$ cat config.mk
export PLATFORM = asap7
export DESIGN_NAME = bin2bcd_seq
export DESIGN_NICKNAME = d
export VERILOG_FILES = /design/src/rtl/disp_pkg.sv /design/src/rtl/bcd_adj3.sv /design/src/rtl/bin2bcd_seq.sv
export SDC_FILE = /design/constraint.sdc
export NUM_CORES = 1
export LEC_CHECK = 0
export ABC_AREA = 1
export BUFFER_PORTS_ARGS = -buffer_cell BUFx3_ASAP7_75t_R
export CAP_MARGIN = 0
export CORE_AREA = 1 1 13.2 13.4
export CORNER = BC
export DETAILED_ROUTE_END_ITERATION = 6
export DIE_AREA = 0 0 14.2 14.4
export GPL_TIMING_DRIVEN = 1
export MAX_ROUTING_LAYER = M5
export SLEW_MARGIN = 20
export SYNTH_ARGS = -nofsm -noshare
export SYNTH_HDL_FRONTEND = slang
export SYNTH_SLANG_ARGS = --single-unit
$ cat constraint.sdc
# times in ps, capacitances in fF
create_clock -name clk -period 385 [get_ports clk]
set_input_delay 77 -clock clk [delete_from_list [all_inputs] [get_ports clk]]
set_output_delay 77 -clock clk [all_outputs]
set_load 1 [all_outputs]
$ cat src/rtl/disp_pkg.sv
// Shared types and helpers for the display datapath (BCD converter and display controller).
package disp_pkg;

    localparam int unsigned DIGIT_W = 4;

    typedef logic [DIGIT_W-1:0] bcd_t;

    typedef enum logic [1:0] {
        IDLE  = 2'd0,
        SHIFT = 2'd1,
        LOAD  = 2'd2
    } conv_state_t;

    // 10**n, evaluated at elaboration for comparator thresholds.
    function automatic logic [63:0] pow10(input int unsigned n);
        logic [63:0] r;
        r = 64'd1;
        for (int unsigned i = 0; i < n; i++) begin
            r = r * 64'd10;
        end
        return r;
    endfunction

endpackage

$ cat src/rtl/bcd_adj3.sv
// Double-dabble nibble correction: add 3 when the digit is 5 or more.
module bcd_adj3
    import disp_pkg::*;
(
    input  bcd_t i_nib,
    output bcd_t o_nib_c
);

    assign o_nib_c = (i_nib >= 4'd5) ? bcd_t'(i_nib + 4'd3) : i_nib;

endmodule

$ cat src/rtl/bin2bcd_seq.sv
// Sequential double-dabble binary-to-BCD converter, one input bit per clock.
// Optional BIN2BCD_SAT_EN: an out-of-range input loads all nines instead of bin mod 10^ND.
module bin2bcd_seq
    import disp_pkg::*;
#(
    parameter int unsigned W  = 14,
    parameter int unsigned ND = 4
) (
    input  logic                   clk,
    input  logic                   reset_n,
    input  logic                   start,
    input  logic [W-1:0]           bin,
    output logic                   ready,
    output logic                   done,
    output logic [DIGIT_W*ND-1:0]  digits,
    output logic                   overflow
);

    localparam int unsigned DW = DIGIT_W * ND;
    localparam int unsigned CW = $clog2(W + 1);
    localparam logic [63:0] MAX_V  = pow10(ND) - 64'd1;
    localparam bit          OVF_EN = (W >= 64) || (((64'd1 << W) - 64'd1) > MAX_V);
`ifdef BIN2BCD_SAT_EN
    localparam logic [DW-1:0] NINES = {ND{4'h9}};
`endif

    conv_state_t     r_state;
    logic [W-1:0]    r_sh;
    logic [DW-1:0]   r_acc;
    logic [CW-1:0]   r_cnt;
    logic            r_ovf_next;
    logic [DW-1:0]   w_adj;
    logic            w_ovf_cmp;

    for (genvar g = 0; g < ND; g++) begin : g_adj
        bcd_adj3 u_adj (
            .i_nib   (r_acc[g*DIGIT_W +: DIGIT_W]),
            .o_nib_c (w_adj[g*DIGIT_W +: DIGIT_W])
        );
    end

    // Overflow is structurally impossible when every W-bit value fits in ND digits.
    if (OVF_EN) begin : g_ovf
        assign w_ovf_cmp = (64'(bin) > MAX_V);
    end else begin : g_no_ovf
        assign w_ovf_cmp = 1'b0;
    end

    always_ff @(posedge clk or negedge reset_n) begin
        if (!reset_n) begin
            r_state    <= IDLE;
            r_sh       <= '0;
            r_acc      <= '0;
            r_cnt      <= '0;
            r_ovf_next <= 1'b0;
            ready      <= 1'b1;
            done       <= 1'b0;
            digits     <= '0;
            overflow   <= 1'b0;
        end else begin
            done <= 1'b0;
            unique case (r_state)
                IDLE: begin
                    if (start) begin
                        r_sh       <= bin;
                        r_acc      <= '0;
                        r_cnt      <= CW'(W);
                        r_ovf_next <= w_ovf_cmp;
                        r_state    <= SHIFT;
                        ready      <= 1'b0;
                    end
                end
                SHIFT: begin
                    // Top-nibble carry-out is dropped, giving bin mod 10^ND.
                    r_acc <= {w_adj[DW-2:0], r_sh[W-1]};
                    r_sh  <= {r_sh[W-2:0], 1'b0};
                    r_cnt <= r_cnt - CW'(1);
                    if (r_cnt == CW'(1)) begin
                        r_state <= LOAD;
                    end
                end
                LOAD: begin
`ifdef BIN2BCD_SAT_EN
                    digits <= r_ovf_next ? NINES : r_acc;
`else
                    digits <= r_acc;
`endif
                    overflow <= r_ovf_next;
                    done     <= 1'b1;
                    ready    <= 1'b1;
                    r_state  <= IDLE;
                end
                default: begin
                    r_state <= IDLE;
                    ready   <= 1'b1;
                end
            endcase
        end
    end

endmodule

==> run summary, run 1 <==
CP Buf/Inv Count: 1
Synth Instances: 309
Die W: 14.2 microns
M3 wire len: 342 microns
critical path peak fanout: 30
Residual DRC: 0
post_cts resized: 0
PwrDens: 20,600 nW/um^2
Rows: 45
gr usage total: 0.0614
sequential group share of total power: 0.396
core outline area: 148 sq um
CTS Buffer Depth: 2
Die Span Y: 14.4 microns
Simple-Gate Fraction of Synth Area: 0.167
complex-gate fraction of the synthesized area: 0.259
Fin. Hold Viols: 0
share of layout cells above drive strength 1: 0.187
routability congestion estimate: 0.552
Worst-Skew Late Latency: 46 ps
number of buffers created by CTS: 5
Via-to-Cell Ratio: 5.91
clk root buf: BUFx4
CTS Hold Bufs: 0
Int Power: 613 uW
P_sw: 449 uW
XOR/XNOR Fraction of Synth Area: 0.00733
Tcrit/Tclk final: 0.653
Worst setup EP type: flop
Cell Area, Synth: 43.8 sq um
synth top area cells: DFFASRHQNx1 (49%), AO21x1 (10%), OAI21x1 (7.5%)
Reg2Reg Setup Slack: 133 ps
r2r endpoint: r_cnt[1]$_DFFE_PN0P_
Slew headroom: 0.573
WL M2: 331 microns
WS Path Type: flop to flop
Adder-Cell Fraction of Synth Area: 0
Antenna diodes: 0
largest net degree at the start of global routing: 57
TritonCTS clock tree: built
crit path to: r_cnt[1]$_DFFE_PN0P_
leakage: 23.6 nW
Avg WL per Cell: 1.55 microns
post-CTS setup buffer count: 0
CP Depth: 4
htree depth: 2
final core occ: 0.350
M4 wire len: 61 microns
fin crit period: 252 ps
P&R area growth vs syn: 18.0%
Iter 0 DRT Violations: 54
setup violators final: 0
DP HPWL: 538 microns
Worst-Margin Slew: 137 ps
post-route ant nets: 0
port bufs: 35
Largest delay share family, worst path: flip-flops
unrepaired setup endpoints after global routing: false
synth warn: 1
vias in the first global route: 2,690
crit path DAT: 285 ps
Die ar.: 204 sq um
Max Cap Viol: 0
area leader, netlist: DFFASRHQNx1
drt total wl: 754 microns
Hold Crit Class: input pin to flop
critical path data required time: 418 ps
Starting Density: 0.296
vias: 2,867
crit start category: flop
worst r2r path cells: 4
most frequent cells in the layout: DFFASRHQNx1 (56), TIEHIx1 (56), AO21x1 (52), INVx1 (42), BUFx3 (37)
Setup TNS: 0 ps
Final Max Tran Viols: 0
crit path from: r_state[1]$_DFFE_PN0P_
largest family of logic cells by synthesized area: compound AO/OA/AOI/OAI gates
post-synth top area share: 0.485
outcome: complete, no violations
reg2reg start: r_state[1]$_DFFE_PN0P_
clk sinks: 56
Slowest cell on crit path: DFFASRHQNx1
drt first pass iters: 2
clk_skew: 3.24 ps
NumNets Final: 411
CP max stage delay: 86 ps
Worst VDD drop: 3.50 mV
Synth cell types: 25
fillers: 750
hold depth: 2
first-pass GRT wire length: 1.26 mm
Syn Area/Cell: 0.142 sq um
# IOs: 36
CP Cell Sequence: NAND2x2 > INVx2 > AO21x1 > NAND2x1
Clock transition at path regs: 24 ps
Comb pwr share: 0.491
clock group share of total power: 0.113
Sw Ratio: 0.423
Synth Register Bits: 56
Seq/Total Area, Yosys: 0.485
GRT overflow: 0
f_max: 3.98 GHz
==> metal layers <==
metal  GRT usage  part of all wire
M6             -                 0
M7             -                 0
M2         0.116              0.44
M5        0.0144             0.027
M4        0.0180             0.081
M3        0.0844              0.45
==> synthesized netlist by cell type (all sizes together) <==
master / instances
OAI21: 28
AO21: 52
AND3: 6
INV: 45
OAI22: 1
OA21: 1
BUF: 14
OA211: 8
OR2: 3
TIEHI: 1
AND2: 8
NOR2: 36
AO22: 2
DFFASRHQN: 56
XNOR2: 2
AOI21: 18
NAND2: 28
==> power by group through the flow <==
stage / clock, mW / sequential, mW / combinational, mW
2_1_floorplan: 0 / 0.412 / 0.469
3_3_place_gp: 0 / 0.425 / 0.517
3_5_place_dp: 0 / 0.427 / 0.524
4_1_cts: 0.123 / 0.421 / 0.525
5_1_grt: 0.128 / 0.428 / 0.550
6_report: 0.120 / 0.420 / 0.521
==> worst register-to-register path, stage by stage (launching register included) <==
cell and delay, ps:
DFFASRHQNx1 86, NAND2x2 38, INVx2 54, AO21x1 51, NAND2x1 10
==> flip-flops by register name, summed over array words and instances (netlist names) <==
register / flops
r_ovf_next: 1
digits: 16
r_state: 2
overflow: 1
done: 1
ready: 1
r_sh: 14
r_cnt: 4
r_acc: 16
==> cell type report <==
type / instances / area (sq um) / area share
clock buffers: 5 / 0.510 / 0.00988
inverters: 45 / 2.04 / 0.0395
clock inverters: 3 / 0.539 / 0.0104
multi-input cells: 193 / 19.0 / 0.368
well taps: 90 / 2.62 / 0.0508
flip-flops and latches: 56 / 21.2 / 0.411
tie cells: 56 / 2.45 / 0.0474
repair buffers: 37 / 3.24 / 0.0627
==> cell families after synthesis <==
logic type,after synthesis
flip-flops,56
AND/OR/NAND/NOR,81
buffers and inverters,59
XOR/XNOR,2
AO/OA/AOI/OAI,110
other,1
==> per-stage QoR <==
stage / power, mW / cells / setup slack, ps / hold WS (ps) / instance area [sq um]
2_1_floorplan: 0.881 / 364 / 221 / 39.8 / 46.2
3_3_place_gp: 0.942 / 477 / 143 / 41.4 / 50.6
3_5_place_dp: 0.951 / 477 / 142 / 41.9 / 50.6
4_1_cts: 1.07 / 485 / 138 / 39.5 / 51.6
5_1_grt: 1.11 / 485 / 128 / 38.5 / 51.6
6_report: 1.06 / 485 / 133 / 40.4 / 51.6
==> worst min-delay path by stage <==
stage / startpoint / end / slack (ps)
3_5_place_dp: r_acc[15]$_DFFE_PN0P_ / r_acc[15]$_DFFE_PN0P_ / 42
3_3_place_gp: r_acc[15]$_DFFE_PN0P_ / r_acc[15]$_DFFE_PN0P_ / 41
2_1_floorplan: r_acc[15]$_DFFE_PN0P_ / r_acc[15]$_DFFE_PN0P_ / 40
6_report: bin[0] / r_sh[0]$_DFFE_PN0P_ / 40
4_1_cts: bin[0] / r_sh[0]$_DFFE_PN0P_ / 39
5_1_grt: bin[0] / r_sh[0]$_DFFE_PN0P_ / 38
(Power assumes the default switching activity.)
==> run 2: changes to the inputs <==
- clock period: 385 -> 210 ps (I/O delays scaled with it)
==> run summary, run 2 (same netlist as run 1, synthesis figures left out) <==
outcome: complete, no violations
most frequent CP cell: NAND2x2
unrepaired setup endpoints after global routing: false
vias: 2,822 (-1.6%)
Top Layer Used: M5
number of buffers created by CTS: 5 (unchanged)
Worst-Skew Late Latency: 46 ps (about the same)
Int Power: 1.13 mW (+84%)
most frequent cells in the layout: DFFASRHQNx1 (56), TIEHIx1 (56), AO21x1 (52), INVx1 (42), BUFx3 (40)
CTS Buffer Depth: 2 (unchanged)
Die W: 14.2 microns (unchanged)
DP HPWL: 561 microns (+4.2%)
NumNets Final: 419 (+1.9%)
Die ar.: 204 sq um (unchanged)
CP max stage delay: 57 ps (-29 ps)
final core occ: 0.354 (+0.00435)
Residual DRC: 0 (unchanged)
largest net degree at the start of global routing: 37 (-35%)
multi-input logic area: 19.0 sq um (unchanged)
P_sw: 812 uW (+81%)
core outline area: 148 sq um (unchanged)
clk_skew: 4.27 ps (+1.03 ps)
vias in the first global route: 2,723 (+1.2%)
fillers: 727 (-3.1%)
drt total wl: 763 microns (+1.2%)
WS Path Type: flop to flop
gr usage total: 0.0632 (+0.00175)
Setup TNS: 0 ps (unchanged)
post-layout worst setup margin: 21.2 ps (-112 ps)
f_max: 5.30 GHz (+33%)
Die Span Y: 14.4 microns (unchanged)
Max Cap Viol: 0 (unchanged)
Worst VDD drop: 6.04 mV (+73%)
clk sinks: 56 (unchanged)
Antenna diodes: 0 (unchanged)
Starting Density: 0.296 (unchanged)
WL M2: 317 microns (-4.2%)
Comb pwr share: 0.499 (+0.008)
fin crit period: 189 ps (-62.7 ps)
first-pass GRT wire length: 1.29 mm (+1.9%)
GRT overflow: 0 (unchanged)
M3 wire len: 365 microns (+6.7%)
Worst-Margin Slew: 99.1 ps (-37.6 ps)
Avg WL per Cell: 1.55 microns (-0.45%)
PwrDens: 37,100 nW/um^2 (+80%)
Sw Ratio: 0.419 (-0.00380)
CTS Hold Bufs: 0 (unchanged)
Top Registers: digits x16, r_acc x16, r_sh x14
leakage: 24.6 nW (+4.5%)
Tcrit/Tclk final: 0.899 (+0.246)
critical path data required time: 242 ps (-176 ps)
fin area: 52.3 sq um (+1.2%)
critical path peak fanout: 13 (-57%)
post-CTS setup buffer count: 0 (unchanged)
Power Total: 1.94 mW (+83%)
port bufs: 35 (unchanged)
CP Buf/Inv Count: 2 (+1)
Register Area: 21.2 sq um (unchanged)
crit path DAT: 221 ps (-64 ps)
post_cts resized: 0 (unchanged)
pre-CTS setup slack: 31.0 ps (-111 ps)
Rows: 45 (unchanged)
Final Max Tran Viols: 0 (unchanged)
htree depth: 2 (unchanged)
Largest delay share family, worst path: flip-flops
Fin. Hold Viols: 0 (unchanged)
routability congestion estimate: 0.548 (-0.89%)
post-route ant nets: 0 (unchanged)
M4 wire len: 63 microns (+3.3%)
share of layout cells above drive strength 1: 0.203 (+0.0161)
crit start category: flop
P&R area growth vs syn: 19.4%
Slowest cell on crit path: DFFASRHQNx1
Iter 0 DRT Violations: 42 (-22%)
# IOs: 36 (unchanged)
clock group share of total power: 0.106 (-0.007)
sequential group share of total power: 0.395 (about the same)
DP Area: 51.4 sq um (+1.7%)
Slew headroom: 0.690 (+0.117)
Clock transition at path regs: 24 ps (about the same)
Hold Crit Class: input pin to flop
TritonCTS clock tree: built
drt first pass iters: 3 (+1)
CP Cell Sequence: NAND2x2 > INVx2 > BUFx6f > NAND2x2 > NOR2x1 > AOI21x1
Worst setup EP type: flop
setup violators final: 0 (unchanged)
clk root buf: BUFx4
Via-to-Cell Ratio: 5.72 (-3.2%)
[run 2: changes by cell type in the layout (fill, tap and decap cells not counted)]
cell / change
BUFx6f: +4
BUFx3: +3
BUFx2: +2
CKINVDCx6p67: -1
[run 2: final timing paths]
kind                                   startpoint                   end  slack [ps]  cells past startpoint
max                        r_state[1]$_DFFE_PN0P_  r_cnt[3]$_DFFE_PN0P_          21                      6
max in group asynchronous                 reset_n  r_acc[8]$_DFFE_PN0P_         145                      3
min                                        bin[0]   r_sh[0]$_DFFE_PN0P_           4                      2
min reg2reg                  r_cnt[3]$_DFFE_PN0P_  r_cnt[3]$_DFFE_PN0P_          43                      1
max reg2reg                r_state[1]$_DFFE_PN0P_  r_cnt[3]$_DFFE_PN0P_          21                      6
min in group asynchronous                 reset_n        done$_DFF_PN0_           8                      2
[run 2: worst register-to-register path, delay by kind of cell (launching register included)]
family	cells	stage delay [ps]
buf+inv	2	53
flops	1	57
compound gates	1	10
simple gates	3	54
[run 2: layer usage]
layer | global-route usage | vias to the layer above
M7 | - | -
M3 | 0.0950 | 124
M6 | - | 0
M2 | 0.113 | 1558
M4 | 0.0166 | 17
M1 | - | 1123
M5 | 0.0134 | 0
[run 2: final cells by class]
cell class	instances	area share
flip-flops and latches	56	0.406
multi-input cells	193	0.363
repair buffers	45	0.0795
well taps	90	0.0502
tie cells	56	0.0469
inverters	45	0.0391
clock buffers	6	0.0112
clock inverters	2	0.00363
[run 2: power groups by stage]
stage / logic (mW) / clock network [mW] / registers, mW
final: 0.967 / 0.206 / 0.767
after global routing: 1.02 / 0.221 / 0.780
after CTS: 0.974 / 0.210 / 0.768
after detailed placement: 0.971 / 0 / 0.780
after global placement: 0.963 / 0 / 0.777
after floorplan: 0.861 / 0 / 0.755
[run 2: per-stage QoR]
stage	hold WS (ps)	std cells
2_1_floorplan	16.2	364
3_3_place_gp	42.0	484
3_5_place_dp	42.3	484
4_1_cts	3.04	492
5_1_grt	2.13	493
6_report	4.30	493
==> run 3: changes to the inputs <==
- CORE_AREA: 1 1 13.2 13.4 -> 1 1 12.3 12.5
- DIE_AREA: 0 0 14.2 14.4 -> 0 0 13.3 13.5
==> run summary, run 3 (same netlist as run 1, synthesis figures left out) <==
post-layout worst setup margin: 13.1 ps (-8.14 ps)
NumNets Final: 417 (-0.48%)
Worst-Margin Slew: 103 ps (+4.19 ps)
critical path peak fanout: 15 (+2)
crit start category: flop
most frequent cells in the layout: DFFASRHQNx1 (56), TIEHIx1 (56), AO21x1 (52), INVx1 (42), BUFx3 (41)
routability congestion estimate: 0.545 (-0.40%)
Final Max Tran Viols: 0 (unchanged)
Cell Count, Final, Fillers Out: 485 (-1.6%)
CP Cell Sequence: INVx3 > NAND2x2 > INVx2 > BUFx3 > AO21x1 > OAI21x1
Worst-Skew Late Latency: 46 ps (about the same)
drt first pass iters: 3 (unchanged)
Die W: 13.3 microns (-6.3%)
Residual DRC: 0 (unchanged)
leakage: 24.4 nW (-0.98%)
PwrDens: 37,500 nW/um^2 (+1.1%)
core outline area: 127 sq um (-14%)
critical path data required time: 242 ps (about the same)
Die ar.: 180 sq um (-12%)
post_cts resized: 0 (unchanged)
pre-CTS setup slack: 20.5 ps (-10.5 ps)
outcome: complete, no violations
clk sinks: 56 (unchanged)
largest net degree at the start of global routing: 42 (+14%)
post-CTS setup buffer count: 0 (unchanged)
fillers: 664 (-8.7%)
setup violators final: 0 (unchanged)
Top Registers: digits x16, r_acc x16, r_sh x14
Worst setup EP type: flop
GRT overflow: 0 (unchanged)
crit path to: r_sh[1]$_DFFE_PN0P_
Avg WL per Cell: 1.53 microns (-1.1%)
Tcrit/Tclk final: 0.938 (+0.0388)
port bufs: 35 (unchanged)
post-route ant nets: 0 (unchanged)
clk_skew: 3.97 ps (-0.303 ps)
Reg2Reg Setup Slack: 13 ps (-8 ps)
# IOs: 36 (unchanged)
r2r endpoint: r_sh[1]$_DFFE_PN0P_
Iter 0 DRT Violations: 76 (+81%)
Die Span Y: 13.5 microns (-6.3%)
share of layout cells above drive strength 1: 0.200 (-0.00397)
Antenna diodes: 0 (unchanged)
Register Area: 21.2 sq um (unchanged)
Slowest cell on crit path: DFFASRHQNx1
vias in the first global route: 2,742 (+0.70%)
reg2reg start: r_state[0]$_DFFE_PN0P_
clk root buf: BUFx4
first-pass GRT wire length: 1.28 mm (-0.47%)
gr usage total: 0.0705 (+0.00732)
crit path DAT: 229 ps (+8 ps)
worst r2r path cells: 6 (unchanged)
drt total wl: 742 microns (-2.8%)
TritonCTS clock tree: built
Rows: 42 (-6.7%)
unrepaired setup endpoints after global routing: false
Setup TNS: 0 ps (unchanged)
vias: 2,844 (+0.78%)
Worst VDD drop: 12.3 mV (+100%)
htree depth: 2 (unchanged)
P&R area growth vs syn: 18.6%
multi-input logic area: 19.0 sq um (unchanged)
placed insts: 477 (-1.4%)
CP max stage delay: 51 ps (-6 ps)
CTS Buffer Depth: 2 (unchanged)
Fin. Hold Viols: 0 (unchanged)
WS Path Type: flop to flop
f_max: 5.08 GHz (-4.1%)
CTS Hold Bufs: 0 (unchanged)
number of buffers created by CTS: 5 (unchanged)
crit path from: r_state[0]$_DFFE_PN0P_
Slew headroom: 0.677 (-0.0131)
Hold Crit Class: input pin to asynchronous set/reset pin
fin crit period: 197 ps (+8.14 ps)
Max Cap Viol: 0 (unchanged)
Starting Density: 0.344 (+0.0471)
DP HPWL: 541 microns (-3.6%)
Via-to-Cell Ratio: 5.86 (+2.4%)
Clock transition at path regs: 24 ps (about the same)
==> run 3: cell count changes in the layout (fill, tap and decap cells not counted), sizes merged <==
| cell | previous run | this run |
|---|---|---|
| BUF | 51 | 49 |
==> run 3: worst min-delay path by stage <==
stage	endpoint	slack (ps)	cells after the start
detailed placement	r_cnt[3]$_DFFE_PN0P_	42	1
finish	r_acc[9]$_DFFE_PN0P_	3	1
CTS	r_sh[0]$_DFFE_PN0P_	5	2
global route	r_sh[0]$_DFFE_PN0P_	4	2
global placement	r_acc[15]$_DFFE_PN0P_	42	1
floorplan	ready$_DFFE_PN1P_	16	0
==> run 3: cell type report <==
class                   instances  share of cell area
multi-input cells             193               0.366
clock inverters                 2             0.00337
well taps                      84              0.0472
tie cells                      56              0.0472
clock buffers                   6              0.0132
repair buffers                 43              0.0747
flip-flops and latches         56               0.409
inverters                      45              0.0393
==> run 3: worst max-delay path: cells and delay by family, from the launching register on <==
kind / cells / cell delay [ps]
buffers and inverters: 3 / 73
flip-flops: 1 / 51
AO/OA/AOI/OAI: 2 / 30
AND/OR/NAND/NOR: 1 / 23
==> run 3: metrics by stage <==
| step | power, mW | hold WS, ps | cell area, sq um | util |
|---|---|---|---|---|
| after floorplan | 1.62 | 16.2 | 46.2 | - |
| after global placement | 1.74 | 41.9 | 51.0 | 0.401 |
| after detailed placement | 1.74 | 41.8 | 51.0 | 0.401 |
| after CTS | 1.96 | 5.27 | 51.9 | 0.408 |
| after global routing | 2.03 | 4.03 | 51.9 | 0.408 |
| final | 1.95 | 2.76 | 51.9 | 0.408 |
==> run 3: power breakdown <==
group / switching [mW] / total [mW] / internal (mW)
Clock: 0.133 / 0.219 / 0.0859
Combinational: 0.519 / 0.960 / 0.441
Sequential: 0.158 / 0.768 / 0.611
Total: 0.809 / 1.95 / 1.14
==> run 3: routing by layer <==
metal | part of all wire | global-route usage | wire [microns]
M3 | 0.45 | 0.102 | 336
M7 | 0 | - | 0
M2 | 0.46 | 0.132 | 338
M6 | 0 | - | 0
M5 | 0.016 | 0.0128 | 12
M4 | 0.074 | 0.0185 | 55
